[src/rtl/alu_ex_latch.sv]
// EX/MEM boundary latch behind the ALU. It has a 2-entry skid buffer and a valid/ready handshake on both sides.
// Optional feature ALU_OVF_TRAP_EN adds signed-overflow detection on ADD/SUB as a precise trap.
module alu_ex_latch #(
  parameter int unsigned DATA_W = 32,
  parameter int unsigned REG_W  = 5
) (
  input  logic              clk,
  input  logic              rst,
  input  logic              in_valid,
  output logic              in_ready,
  input  logic [DATA_W-1:0] alu_a,
  input  logic [DATA_W-1:0] alu_b,
  input  logic [3:0]        aluc,
  input  logic [DATA_W-1:0] alu_c,
  input  logic              alu_zero,
  input  logic              alu_carry,
  input  logic              alu_negative,
  input  logic [REG_W-1:0]  rd_in,
  input  logic              wen_in,
  input  logic [DATA_W-1:0] pc_in,
  input  logic              flush,
  output logic              out_valid,
  input  logic              out_ready,
  output logic [DATA_W-1:0] out_c,
  output logic              out_zero,
  output logic              out_carry,
  output logic              out_negative,
  output logic [REG_W-1:0]  out_rd,
  output logic              out_wen,
  output logic              out_exc,
  output logic [DATA_W-1:0] out_epc
);

  localparam logic [3:0] ALUC_ADD = 4'b0000;
  localparam logic [3:0] ALUC_SUB = 4'b0010;

  typedef struct packed {
    logic [DATA_W-1:0] c;
    logic              zero;
    logic              carry;
    logic              negative;
    logic [REG_W-1:0]  rd;
    logic              wen;
`ifdef ALU_OVF_TRAP_EN
    logic              exc;
    logic [DATA_W-1:0] epc;
`endif
  } entry_t;

  entry_t main_e, skid_e, in_e;
  logic   main_v, skid_v;
  logic   accept, drain, skid_v_nxt;
  logic   unused_ok;

`ifdef ALU_OVF_TRAP_EN
  typedef enum logic {RUN = 1'b0, EXC = 1'b1} state_t;
  state_t state;
  logic   ovf, trap;

  // Overflow judged purely from operand/result sign bits
  always_comb begin
    ovf = 1'b0;
    case (aluc)
      ALUC_ADD: ovf = (alu_a[DATA_W-1] == alu_b[DATA_W-1]) && (alu_c[DATA_W-1] != alu_a[DATA_W-1]);
      ALUC_SUB: ovf = (alu_a[DATA_W-1] != alu_b[DATA_W-1]) && (alu_c[DATA_W-1] != alu_a[DATA_W-1]);
      default:  ovf = 1'b0;
    endcase
  end

  assign trap      = accept && ovf;
  assign unused_ok = ^{alu_a[DATA_W-2:0], alu_b[DATA_W-2:0]};
`else
  assign unused_ok = ^{alu_a, alu_b, aluc, pc_in};
`endif

  always_comb begin
    in_e          = '0;
    in_e.c        = alu_c;
    in_e.zero     = alu_zero;
    in_e.carry    = alu_carry;
    in_e.negative = alu_negative;
    in_e.rd       = rd_in;
`ifdef ALU_OVF_TRAP_EN
    in_e.wen      = wen_in && !ovf;
    in_e.exc      = ovf;
    in_e.epc      = ovf ? pc_in : '0;
`else
    in_e.wen      = wen_in;
`endif
  end

  assign accept     = in_valid && in_ready;
  assign drain      = main_v && out_ready;
  // Skid occupancy after this edge; in_ready is registered from it
  assign skid_v_nxt = (skid_v && !drain) || (accept && main_v && !drain);

  always_ff @(posedge clk) begin
    if (rst || flush) begin
      main_v   <= 1'b0;
      skid_v   <= 1'b0;
      main_e   <= '0;
      skid_e   <= '0;
      in_ready <= 1'b1;
`ifdef ALU_OVF_TRAP_EN
      state    <= RUN;
`endif
    end else begin
      if (drain && skid_v) begin
        main_e <= skid_e;
        skid_v <= 1'b0;
      end else if (accept && (!main_v || drain)) begin
        main_e <= in_e;
        main_v <= 1'b1;
      end else if (accept) begin
        skid_e <= in_e;
        skid_v <= 1'b1;
      end else if (drain) begin
        main_v <= 1'b0;
      end
`ifdef ALU_OVF_TRAP_EN
      if (trap) state <= EXC;
      in_ready <= !skid_v_nxt && (state == RUN) && !trap;
`else
      in_ready <= !skid_v_nxt;
`endif
    end
  end

  assign out_valid    = main_v;
  assign out_c        = main_e.c;
  assign out_zero     = main_e.zero;
  assign out_carry    = main_e.carry;
  assign out_negative = main_e.negative;
  assign out_rd       = main_e.rd;
  assign out_wen      = main_e.wen;
`ifdef ALU_OVF_TRAP_EN
  assign out_exc      = main_e.exc;
  assign out_epc      = main_e.epc;
`else
  assign out_exc      = 1'b0;
  assign out_epc      = '0;
`endif

endmodule

[config.mk]
export PLATFORM = asap7
export DESIGN_NAME = alu_ex_latch
export DESIGN_NICKNAME = d
export VERILOG_FILES = /design/src/rtl/alu_ex_latch.sv
export SDC_FILE = /design/constraint.sdc
export NUM_CORES = 1
export LEC_CHECK = 0
export BUFFER_PORTS_ARGS = -buffer_cell BUFx2_ASAP7_75t_R
export CAP_MARGIN = 5
export CORE_UTILIZATION = 52
export CORNER = WC
export CTS_CLUSTER_DIAMETER = 20
export DETAILED_ROUTE_END_ITERATION = 10
export PLACE_DENSITY = 0.87
export RECOVER_POWER = 25
export SYNTH_ARGS = -nofsm -noshare
export SYNTH_HDL_FRONTEND = slang
export SYNTH_SLANG_ARGS = --single-unit
[constraint.sdc]
# times in ps, capacitances in fF
create_clock -name clk -period 804 [get_ports clk]
set_input_delay 120.6 -clock clk [delete_from_list [all_inputs] [get_ports clk]]
set_output_delay 120.6 -clock clk [all_outputs]
set_load 1 [all_outputs]
== Yosys cells after proc, flatten, opt, wreduce, memory -nomap -nowiden ==
Index checks and enable logic that the tools add are counted.
Word-level totals
  register bits: 85
  input bits: 146
  output and inout port bits: 76
  logic and storage cells: 42
Operators by class
  equal/unequal tests: 1
  multiplexer cells: 5
  bitwise operators: 2
  reduce and logical (&&, ||, !) cells: 19
Operator list (number)
  $mux 41: 2
  $logic_and 1x1->1: 7
  $reduce_and 3->1: 2
  $reduce_bool 2->1: 2
  $logic_not 1->1: 3
  $logic_or 1x1->1: 3
  $mux 1: 3
  $ne 2x1->1 const B: 1
  $not 1->1: 2
  $reduce_and 2->1: 1
  $reduce_or 2->1: 1

== Logic depth before layout (Yosys ltp) ==
Gate-level depths: netlist of run 1.
  depth in word-level cells: 5
  mapped depth: 7
  gate-level depth less buffers: 4

== Worst setup path before layout of run 1 ==
Ideal clock, no wire load.
  kind: input to register
  from: in in_valid
  to: reg skid_e[12] in the netlist's numbering
  library setup time: 27.6 ps
  data arrival time: 357.6 ps
  required time: 776.4 ps
  setup slack: 418.9 ps
  cell stages on the path: 7
  path buffers: 3
  cells stage by stage: INVx1 -> OR4x1 -> BUFx6f -> BUFx3 -> NAND2x1 -> OA211x2 -> BUFx2
On the way
  longest elaborated chain between the ends: 4
RTL lines
  from (decl): RTL line 9  | input logic in_valid,
  $logic_and 1x1->1 *: RTL line 92  | assign accept = in_valid && in_ready;
  $logic_and 1x1->1: RTL line 111  | end else if (accept && (!main_v || drain)) begin
  $not 1->1 (no line)
  $reduce_and 3->1 (no line) *
  to (signal assigned): RTL line 115  | skid_e <= in_e;
  to (decl): RTL line 50  | entry_t main_e, skid_e, in_e;
Mark *: on every way between the ends. The rest lies on a longest branch, timed or not.
A chain may end at the register's enable or synchronous reset.

== Worst setup path in the final report of run 1 ==
  from: reg main_v (netlist: out_valid)
  to: reg main_e, in the netlist out_c[24]
On the way
  longest elaborated chain between the ends: 4
  elaborated cells on any way between the ends: 7
  classes of those cells: mux: 1; reduce/logical: 6
RTL lines
  from (decl): RTL line 51  | logic main_v, skid_v;
  from (signal assigned): RTL line 99  | main_v <= 1'b0;
  from (signal assigned): RTL line 113  | main_v <= 1'b1;
  from (signal assigned): RTL line 118  | main_v <= 1'b0;
  $logic_not 1->1 or $logic_and 1x1->1 (tied branches): RTL line 111, 93
  $logic_or 1x1->1: RTL line 111
  $logic_and 1x1->1: RTL line 111
  $reduce_bool 2->1 (no line)
  to (signal assigned): RTL line 109  | main_e <= skid_e;
  to (signal assigned): RTL line 112  | main_e <= in_e;
  to (decl): RTL line 50
Several ways; a longest one is shown, not always the timed one.

==> flow_metrics.py, run 1 <==
metrics = {
    "final_layout": {
        "drive_above_1_share": 0.450,
        "n_fill_cell": 614,
        "postLayoutCoreUtil": 0.569,
        "nNetsFinal": 672,
        "antenna-diode-count": 0,
        "syn_to_final_growth_pct": 6.89,
    },
    "sta": {
        "worst_hold_slack_ps": 68.5,
        "tightestPinTransition_ps": 274,
        "period_minus_slack_ps": 494,
        "fin_skew_ps": 6.02,
        "period_share": 0.614,
        "maxSlewViolCount": 0,
        "tns_ps": 0,
        "fmax_mhz": 2020,
        "hold_viol": 0,
        "slew_headroom": 0.145,
        "report.final.setup_viol": 0,
        "rsz0062_at_grt": "no",
    },
    "global_route": {
        "grt_pass1_vias": 4040,
        "grt-ovfl-total": 0,
        "grt_max_degree": 84,
        "grt_pass1_wl_um": 1870,
        "grt_use_total": 0.0875,
    },
    "flow_run": {
        "cap_violations": 0,
    },
    "routing": {
        "wl_m3_um": 531,
        "vias": 4124,
        "avgRoutedWirePerCell_um": 1.90,
        "drt-total-wl_um": 1160,
        "via_per_inst": 6.77,
        "m4_wirelength_um": 125,
        "postRouteAntennaNets": 0,
        "drtPass1Iterations": 3,
        "drc_errors": 0,
        "drt-m2-wl_um": 440,
        "drtIter0Drc": 89,
    },
    "logic_synthesis": {
        "syn_area_um2": 59.6,
        "synth_seq_area_share": 0.416,
        "synthCells": 501,
        "syn_area_per_cell_um2": 0.119,
        "synth-seq-cells": 85,
        "synth.distinct_cells": 19,
        "yosysWarnings": 1,
    },
    "worst_setup_path": {
        "r2r-end": "out_c[24]",
        "crit_path_top_delay_cell": "AND3x1",
        "cp-start-kind": "flip-flop",
        "required_ps": 875,
        "end_kind": "flip-flop",
        "path_max_fanout": 22,
        "path_cells": "INVx2, AND3x1, BUFx2, AO32x1, OA21x2",
        "r2r_cells": 5,
        "rrSetupSlack_ps": 310,
        "critical_path_buf_inv_count": 2,
        "worstSetupPathType": "flip-flop to flip-flop",
        "reg2reg_from": "out_valid",
        "cpLargestDelayFamily": "buffers and inverters",
        "cp.arrival_ps": 565,
        "slowest_delay_ps": 131,
    },
    "hold_path": {
        "min_path_type": "primary input to flip-flop",
        "min_to": "skid_v",
        "min_path_cells": 2,
        "min-delay-start": "out_ready",
    },
    "power_and_ir_drop": {
        "p_leak_nw": 851,
        "vdd.ir_drop.worst_mv": 1.56,
        "finalPower_mw": 0.186,
        "powerDensity_nw_per_um2": 2920,
    },
    "floorplanning": {
        "initial_core_util": 0.532,
        "io-pin-count": 222,
        "dieArea_um2": 162,
        "fp-row-count": 39,
        "die_w_um": 12.7,
        "coreArea_um2": 112,
        "die_y_um": 12.7,
    },
    "cts": {
        "cts_root_buffer": "BUFx4",
        "cts_resized": 0,
        "cts_htree_levels": 3,
        "path_clk_slew_ps": 39,
        "postCtsSetupBuffers": 0,
        "cts_sinks": 85,
        "clkLatencyLatePin_ps": 94,
        "cts_tree": "done",
        "cts_hold_buffers": 0,
        "cts_buffers": 9,
        "cts_buffer_depth": 2,
    },
    "placed_design": {
        "place_congestion": 0.517,
        "port_buffers": 88,
        "dp_hpwl_um": 760,
    },
    "status": {
        "status": "finished clean",
    },
}
## per-layer routing
layer	vias up	track usage	share of wire
M1	1619	-	-
M2	2156	0.190	0.38
M3	279	0.169	0.46
M4	70	0.0361	0.11
M5	0	0.0361	0.049
M6	0	0	0
M7	-	0	0
## worst max-delay path by stage
stage / startpoint / cells past startpoint / slack [ps] / to
after global routing: out_valid / 5 / 288 / out_c[24]
final: out_valid / 5 / 310 / out_c[24]
after CTS: out_valid / 5 / 308 / out_c[24]
after detailed placement: out_ready / 5 / 289 / out_c[24]
after global placement: out_ready / 5 / 296 / out_c[6]
after floorplan: in_valid / 7 / 419 / skid_e[12]
## layout by cell type (no fill, tap or decap), types with 2 or more instances in the layout
master	count
INVx3	2
BUFx4f	2
TIELOx1	33
BUFx3	2
OA211x2	41
AO32x1	41
OA21x2	83
BUFx2	94
NAND2x1	41
NOR2x1	2
INVx2	2
INVx1	86
BUFx4	9
DFFHQNx1	85
## state kept, by name, summed over array words and instances, names as in the netlist
name          cells
skid_v            1
out_zero          1
in_ready          1
out_rd            5
out_valid         1
out_negative      1
out_carry         1
out_wen           1
out_c            32
skid_e           41
## logic make-up (layout without fill, tap and decap cells)
kind of cell,Yosys count,after routing,synth area share
buf+inv,200,198,0.205
compound gates,168,168,0.310
flops,85,85,0.416
simple gates,47,47,0.0692
other cells,1,33,0.000733
## where the power goes
group	switching (mW)	total, mW	internal [mW]	leakage [nW]
clock network	0.0326	0.0643	0.0317	32.5
registers	0.000787	0.102	0.101	219
logic	0.0102	0.0203	0.00952	600
## worst reg2reg max path, stage by stage (launching register included)
cell	delay [ps]
DFFHQNx1	106
INVx2	33
AND3x1	131
BUFx2	108
AO32x1	61
OA21x2	34
## Yosys cell counts (all sizes together)
cell type / count / share of area
OA21: 83 / 0.14
OR2: 1 / 0.0015
INV: 88 / 0.065
TIELO: 1 / 0.00073
DFFHQN: 85 / 0.42
AND3: 1 / 0.0015
AO21: 1 / 0.0015
NOR2: 2 / 0.0029
AOI221: 1 / 0.0034
AO32: 41 / 0.080
OA211: 41 / 0.080
AOI22: 1 / 0.0024
BUF: 112 / 0.14
AND2: 1 / 0.0015
NAND2: 41 / 0.060
OR4: 1 / 0.0017
## final cells by class
class,count,area (um^2),share of cell area
inverter,88,3.88,0.0608
tie,33,1.44,0.0226
clock buffer,14,1.74,0.0272
tap,78,2.27,0.0357
clock inverter,2,0.146,0.00229
timing repair buffer,94,6.88,0.108
multi-input combinational,215,22.6,0.355
sequential,85,24.8,0.389
## through the flow
stage / cells / setup slack (ps) / cell area [um^2]
2_1_floorplan: 533 / 419 / 61.0
3_3_place_gp: 593 / 296 / 61.9
3_5_place_dp: 593 / 289 / 61.9
4_1_cts: 609 / 308 / 63.8
5_1_grt: 609 / 288 / 63.8
6_report: 609 / 310 / 63.8
Note: power is estimated with default switching activity, not from simulation.
==> run 2: changes to the inputs <==
Settings changed: CORE_UTILIZATION 52 to 44, PLACE_DENSITY 0.87 to 0.79.
Clock period 804 ps to 415 ps, I/O delays scaled along.
==> flow_metrics.py, run 2 (synthesis gave the netlist of run 1 again) <==
metrics = {
    "placed_design": {
        "dp_hpwl_um": 735,
        "place_congestion": 0.521,
        "port_buffers": 88,
    },
    "final_layout": {
        "antenna-diode-count": 0,
        "n_fill_cell": 670,
        "drive_above_1_share": 0.451,
        "largest_reg_flops": 41,
        "nNetsFinal": 675,
        "syn_to_final_growth_pct": 7.43,
        "top_register": "skid_e",
        "final_cell_mix": "90 x BUFx2, 86 x INVx1, 85 x DFFHQNx1, 83 x OA21x2",
        "layout_commonest_cell": "BUFx2",
    },
    "global_route": {
        "grt-ovfl-total": 0,
        "grt_max_degree": 84,
        "grt_pass1_wl_um": 1800,
        "grt_use_total": 0.0761,
        "grt_pass1_vias": 3976,
    },
    "worst_setup_path": {
        "path_max_fanout": 26,
        "cp.arrival_ps": 440,
        "required_ps": 487,
        "end_kind": "flip-flop",
        "cpLargestDelayFamily": "flip-flops",
        "path_cells": "INVx2, AND3x1, BUFx3, AO32x1, OA21x2",
        "reg2reg_from": "out_valid",
        "worstSetupPathType": "flip-flop to flip-flop",
        "slowest_delay_ps": 106,
        "startpoint": "out_valid",
        "crit_path_top_delay_cell": "DFFHQNx1",
        "critical_path_buf_inv_count": 2,
        "cp-start-kind": "flip-flop",
    },
    "cts": {
        "cts_resized": 0,
        "cts_htree_levels": 3,
        "cts_sinks": 85,
        "path_clk_slew_ps": 37,
        "cts_buffers": 9,
        "cts_tree": "done",
        "cts_hold_buffers": 0,
        "clkLatencyLatePin_ps": 93,
        "cts_buffer_depth": 2,
        "postCtsSetupBuffers": 0,
        "cts_root_buffer": "BUFx4",
    },
    "routing": {
        "drtIter0Drc": 79,
        "drtPass1Iterations": 4,
        "wl_m3_um": 510,
        "drt-total-wl_um": 1140,
        "avgRoutedWirePerCell_um": 1.85,
        "m4_wirelength_um": 143,
        "drc_errors": 0,
        "postRouteAntennaNets": 0,
        "vias": 4112,
        "via_per_inst": 6.68,
        "drt-m2-wl_um": 427,
    },
    "sta": {
        "report.final.setup_viol": 0,
        "rsz0062_at_grt": "no",
        "tns_ps": 0,
        "fmax_mhz": 2720,
        "maxSlewViolCount": 0,
        "slew_headroom": 0.318,
        "fin_skew_ps": 5.47,
        "period_share": 0.885,
        "period_minus_slack_ps": 367,
        "tightestPinTransition_ps": 218,
        "hold_viol": 0,
    },
    "power_and_ir_drop": {
        "p_leak_nw": 858,
        "vdd.ir_drop.worst_mv": 1.78,
        "finalPower_mw": 0.348,
        "powerDensity_nw_per_um2": 5430,
    },
    "floorplanning": {
        "initial_core_util": 0.453,
        "die_w_um": 13.6,
        "fp-row-count": 42,
        "die_y_um": 13.6,
        "coreArea_um2": 132,
        "dieArea_um2": 186,
        "io-pin-count": 222,
    },
    "hold_path": {
        "min_path_type": "primary input to flip-flop",
        "min-delay-start": "out_ready",
    },
    "status": {
        "status": "finished clean",
    },
    "flow_run": {
        "cap_violations": 0,
    },
}
[run 2: layer usage]
metal,vias up,share of wire,GRT usage
M7,-,0,0
M6,0,0,0
M5,0,0.050,0.0279
M4,72,0.13,0.0453
M3,259,0.45,0.144
M2,2158,0.38,0.158
M1,1623,-,-
[run 2: area by class of cell]
type	count	area, um^2	area share
Timing Repair Buffer	97	7.32	0.114
Inverter	88	3.88	0.0605
Tie cell	33	1.44	0.0225
Multi-Input combinational cell	215	22.6	0.353
Clock buffer	14	1.59	0.0248
Sequential cell	85	24.8	0.387
Tap cell	84	2.45	0.0382
[run 2: worst paths after layout]
check | endpoint | slack, ps | depth (start not counted)
setup / recovery | out_c[25] | 48 | 5
hold / removal | skid_v | 9 | 2
setup reg to reg | out_c[25] | 48 | 5
hold reg to reg | skid_v | 101 | 1
[run 2: report_power, final]
group | switching, mW | internal [mW] | leakage, nW | total [mW]
clock | 0.0597 | 0.0521 | 26.6 | 0.112
sequential | 0.00150 | 0.195 | 219 | 0.197
combinational | 0.0199 | 0.0186 | 613 | 0.0391
[run 2: through the flow]
stage	std cells	instance area (um^2)	utilization	setup WS, ps	hold WS, ps
after floorplan	533	61.0	-	61.2	73.9
after global placement	602	62.5	0.475	63.3	99.1
after detailed placement	602	62.5	0.475	55.8	99.6
after CTS	616	64.1	0.487	51.0	4.93
after global routing	616	64.1	0.487	37.3	0.682
final	616	64.1	0.487	47.5	9.19
==> run 3: changes to the inputs <==
--- a/config.mk
+++ b/config.mk
@@ -8,4 +8,5 @@
 export BUFFER_PORTS_ARGS = -buffer_cell BUFx2_ASAP7_75t_R
 export CAP_MARGIN = 5
+export CORE_MARGIN = 1.2
 export CORE_UTILIZATION = 44
 export CORNER = WC
@@ -17,2 +18,3 @@
 export SYNTH_HDL_FRONTEND = slang
 export SYNTH_SLANG_ARGS = --single-unit
+export TNS_END_PERCENT = 5
==> constraint.sdc (replaced) <==
# times in ps, capacitances in fF
create_clock -name clk -period 415 [get_ports clk]
set_input_delay 20.75 -clock clk [delete_from_list [all_inputs] [get_ports clk]]
set_output_delay 20.75 -clock clk [all_outputs]
set_load 1 [all_outputs]
==> flow_metrics.py, run 3 (synthesis gave the netlist of run 1 again) <==
metrics = {
    "routing": {
        "drt-m2-wl_um": 450,
        "wl_m3_um": 623,
        "vias": 4686,
        "via_per_inst": 6.67,
        "m4_wirelength_um": 148,
        "drtIter0Drc": 87,
        "postRouteAntennaNets": 0,
        "drtPass1Iterations": 4,
        "drc_errors": 0,
        "drt-total-wl_um": 1290,
        "avgRoutedWirePerCell_um": 1.83,
    },
    "worst_setup_path": {
        "slowest_delay_ps": 107,
        "cp.arrival_ps": 447,
        "path_max_fanout": 51,
        "end_kind": "flip-flop",
        "path_cells": "OR4x1, BUFx5, NAND2x1, OA211x2",
        "crit_path_top_delay_cell": "DFFHQNx1",
        "worstSetupPathType": "flip-flop to flip-flop",
        "required_ps": 489,
        "cp-start-kind": "flip-flop",
    },
    "final_layout": {
        "top_register": "skid_e",
        "seq_area_um2": 24.8,
        "antenna-diode-count": 0,
        "drive_above_1_share": 0.528,
        "largest_reg_flops": 41,
        "final-instance-count-excl-fill": 703,
        "layout_commonest_cell": "BUFx2",
        "nNetsFinal": 760,
        "final_cell_mix": "177 x BUFx2, 86 x INVx1, 85 x DFFHQNx1, 83 x OA21x2",
        "finalInstanceArea_um2": 71.5,
        "syn_to_final_growth_pct": 19.9,
        "multiInputGateArea_um2": 22.6,
        "n_fill_cell": 650,
    },
    "cts": {
        "cts_root_buffer": "BUFx4",
        "cts_tree": "done",
        "cts_sinks": 85,
        "path_clk_slew_ps": 41,
        "cts_buffer_depth": 2,
        "cts_buffers": 9,
        "postCtsSetupBuffers": 0,
        "clkLatencyLatePin_ps": 96,
        "cts_htree_levels": 3,
    },
    "power_and_ir_drop": {
        "finalPower_mw": 0.422,
        "p_leak_nw": 968,
        "vdd.ir_drop.worst_mv": 3.18,
        "powerDensity_nw_per_um2": 5910,
    },
    "sta": {
        "worst_slack_ps": 42.1,
        "tns_ps": 0,
        "tightestPinTransition_ps": 230,
        "fmax_mhz": 2680,
        "report.final.setup_viol": 0,
        "hold_viol": 0,
        "period_minus_slack_ps": 373,
        "period_share": 0.899,
        "maxSlewViolCount": 0,
        "fin_skew_ps": 6.23,
        "rsz0062_at_grt": "no",
        "slew_headroom": 0.283,
    },
    "floorplanning": {
        "io-pin-count": 222,
        "fp-row-count": 42,
        "die_y_um": 14.0,
        "dieArea_um2": 197,
        "die_w_um": 14.0,
        "coreArea_um2": 131,
        "initial_core_util": 0.455,
    },
    "global_route": {
        "grt_use_total": 0.0807,
        "grt_pass1_vias": 4473,
        "grt_max_degree": 84,
        "grt-ovfl-total": 0,
        "grt_pass1_wl_um": 2050,
    },
    "placed_design": {
        "port_buffers": 88,
        "dp_hpwl_um": 780,
        "dpl.cell_count": 600,
        "dpl_worst_slack_ps": 57.4,
        "place_congestion": 0.508,
        "place_area_um2": 62.3,
    },
    "status": {
        "status": "finished clean",
    },
    "hold_path": {
        "min_path_type": "primary input to flip-flop",
    },
    "flow_run": {
        "cap_violations": 0,
    },
}
-- run 3: changes by cell type in the layout (fill, tap and decap cells not counted), sizes merged --
cell	delta
BUF	+85
INV	+2
-- run 3: stage by stage --
| stage | hold WS [ps] | util |
|---|---|---|
| 2_1_floorplan | 32.4 | - |
| 3_3_place_gp | 67.8 | 0.475 |
| 3_5_place_dp | 70.8 | 0.475 |
| 4_1_cts | 12.7 | 0.546 |
| 5_1_grt | 10.1 | 0.546 |
| 6_report | 17.6 | 0.546 |
-- run 3: power by group --
group | internal, mW | switching [mW] | total, mW
registers | 0.195 | 0.00150 | 0.196
logic | 0.0264 | 0.0229 | 0.0500
clock network | 0.106 | 0.0701 | 0.176
total | 0.327 | 0.0945 | 0.422
-- run 3: worst max-delay path, delay by kind of cell, from the launching register on --
| family | cells | cell delay (ps) |
|---|---|---|
| DFF | 1 | 107 |
| AOI/OAI and AO/OA | 1 | 44 |
| buffers and inverters | 1 | 73 |
| and+or+nand+nor | 2 | 102 |
-- run 3: repair_timing --
| action | 4_1_cts | 5_1_grt |
|---|---|---|
| endpoints found under the hold margin | 84 | 0 |
| resized for setup | 0 | 0 |
| hold buffers | 87 | 0 |
-- run 3: cell type report --
cell class                 instances  area share
timing repair buffer             182       0.188
clock inverter                     2     0.00326
clock buffer                      14      0.0369
tap                               84      0.0343
sequential                        85       0.347
inverter                          88      0.0542
tie                               33      0.0202
multi-input combinational        215       0.316
-- run 3: path summary, 6_finish.rpt --
| kind | start | end | slack [ps] | cells past startpoint |
|---|---|---|---|---|
| hold / removal | alu_c[26] | out_c[26] | 18 | 4 |
| setup / recovery | out_valid | skid_e[30] | 42 | 4 |
| hold reg to reg | skid_e[0] | skid_e[0] | 124 | 2 |
| setup reg to reg | out_valid | skid_e[30] | 42 | 4 |
-- run 3: metal layers --
metal  GRT usage  part of all wire  vias to the layer above
M7             0                 0                        -
M3         0.167              0.48                      358
M5        0.0333             0.051                        0
M6             0                 0                        0
M4        0.0314              0.11                       84
M2         0.162              0.35                     2449
M1             -                 -                     1795
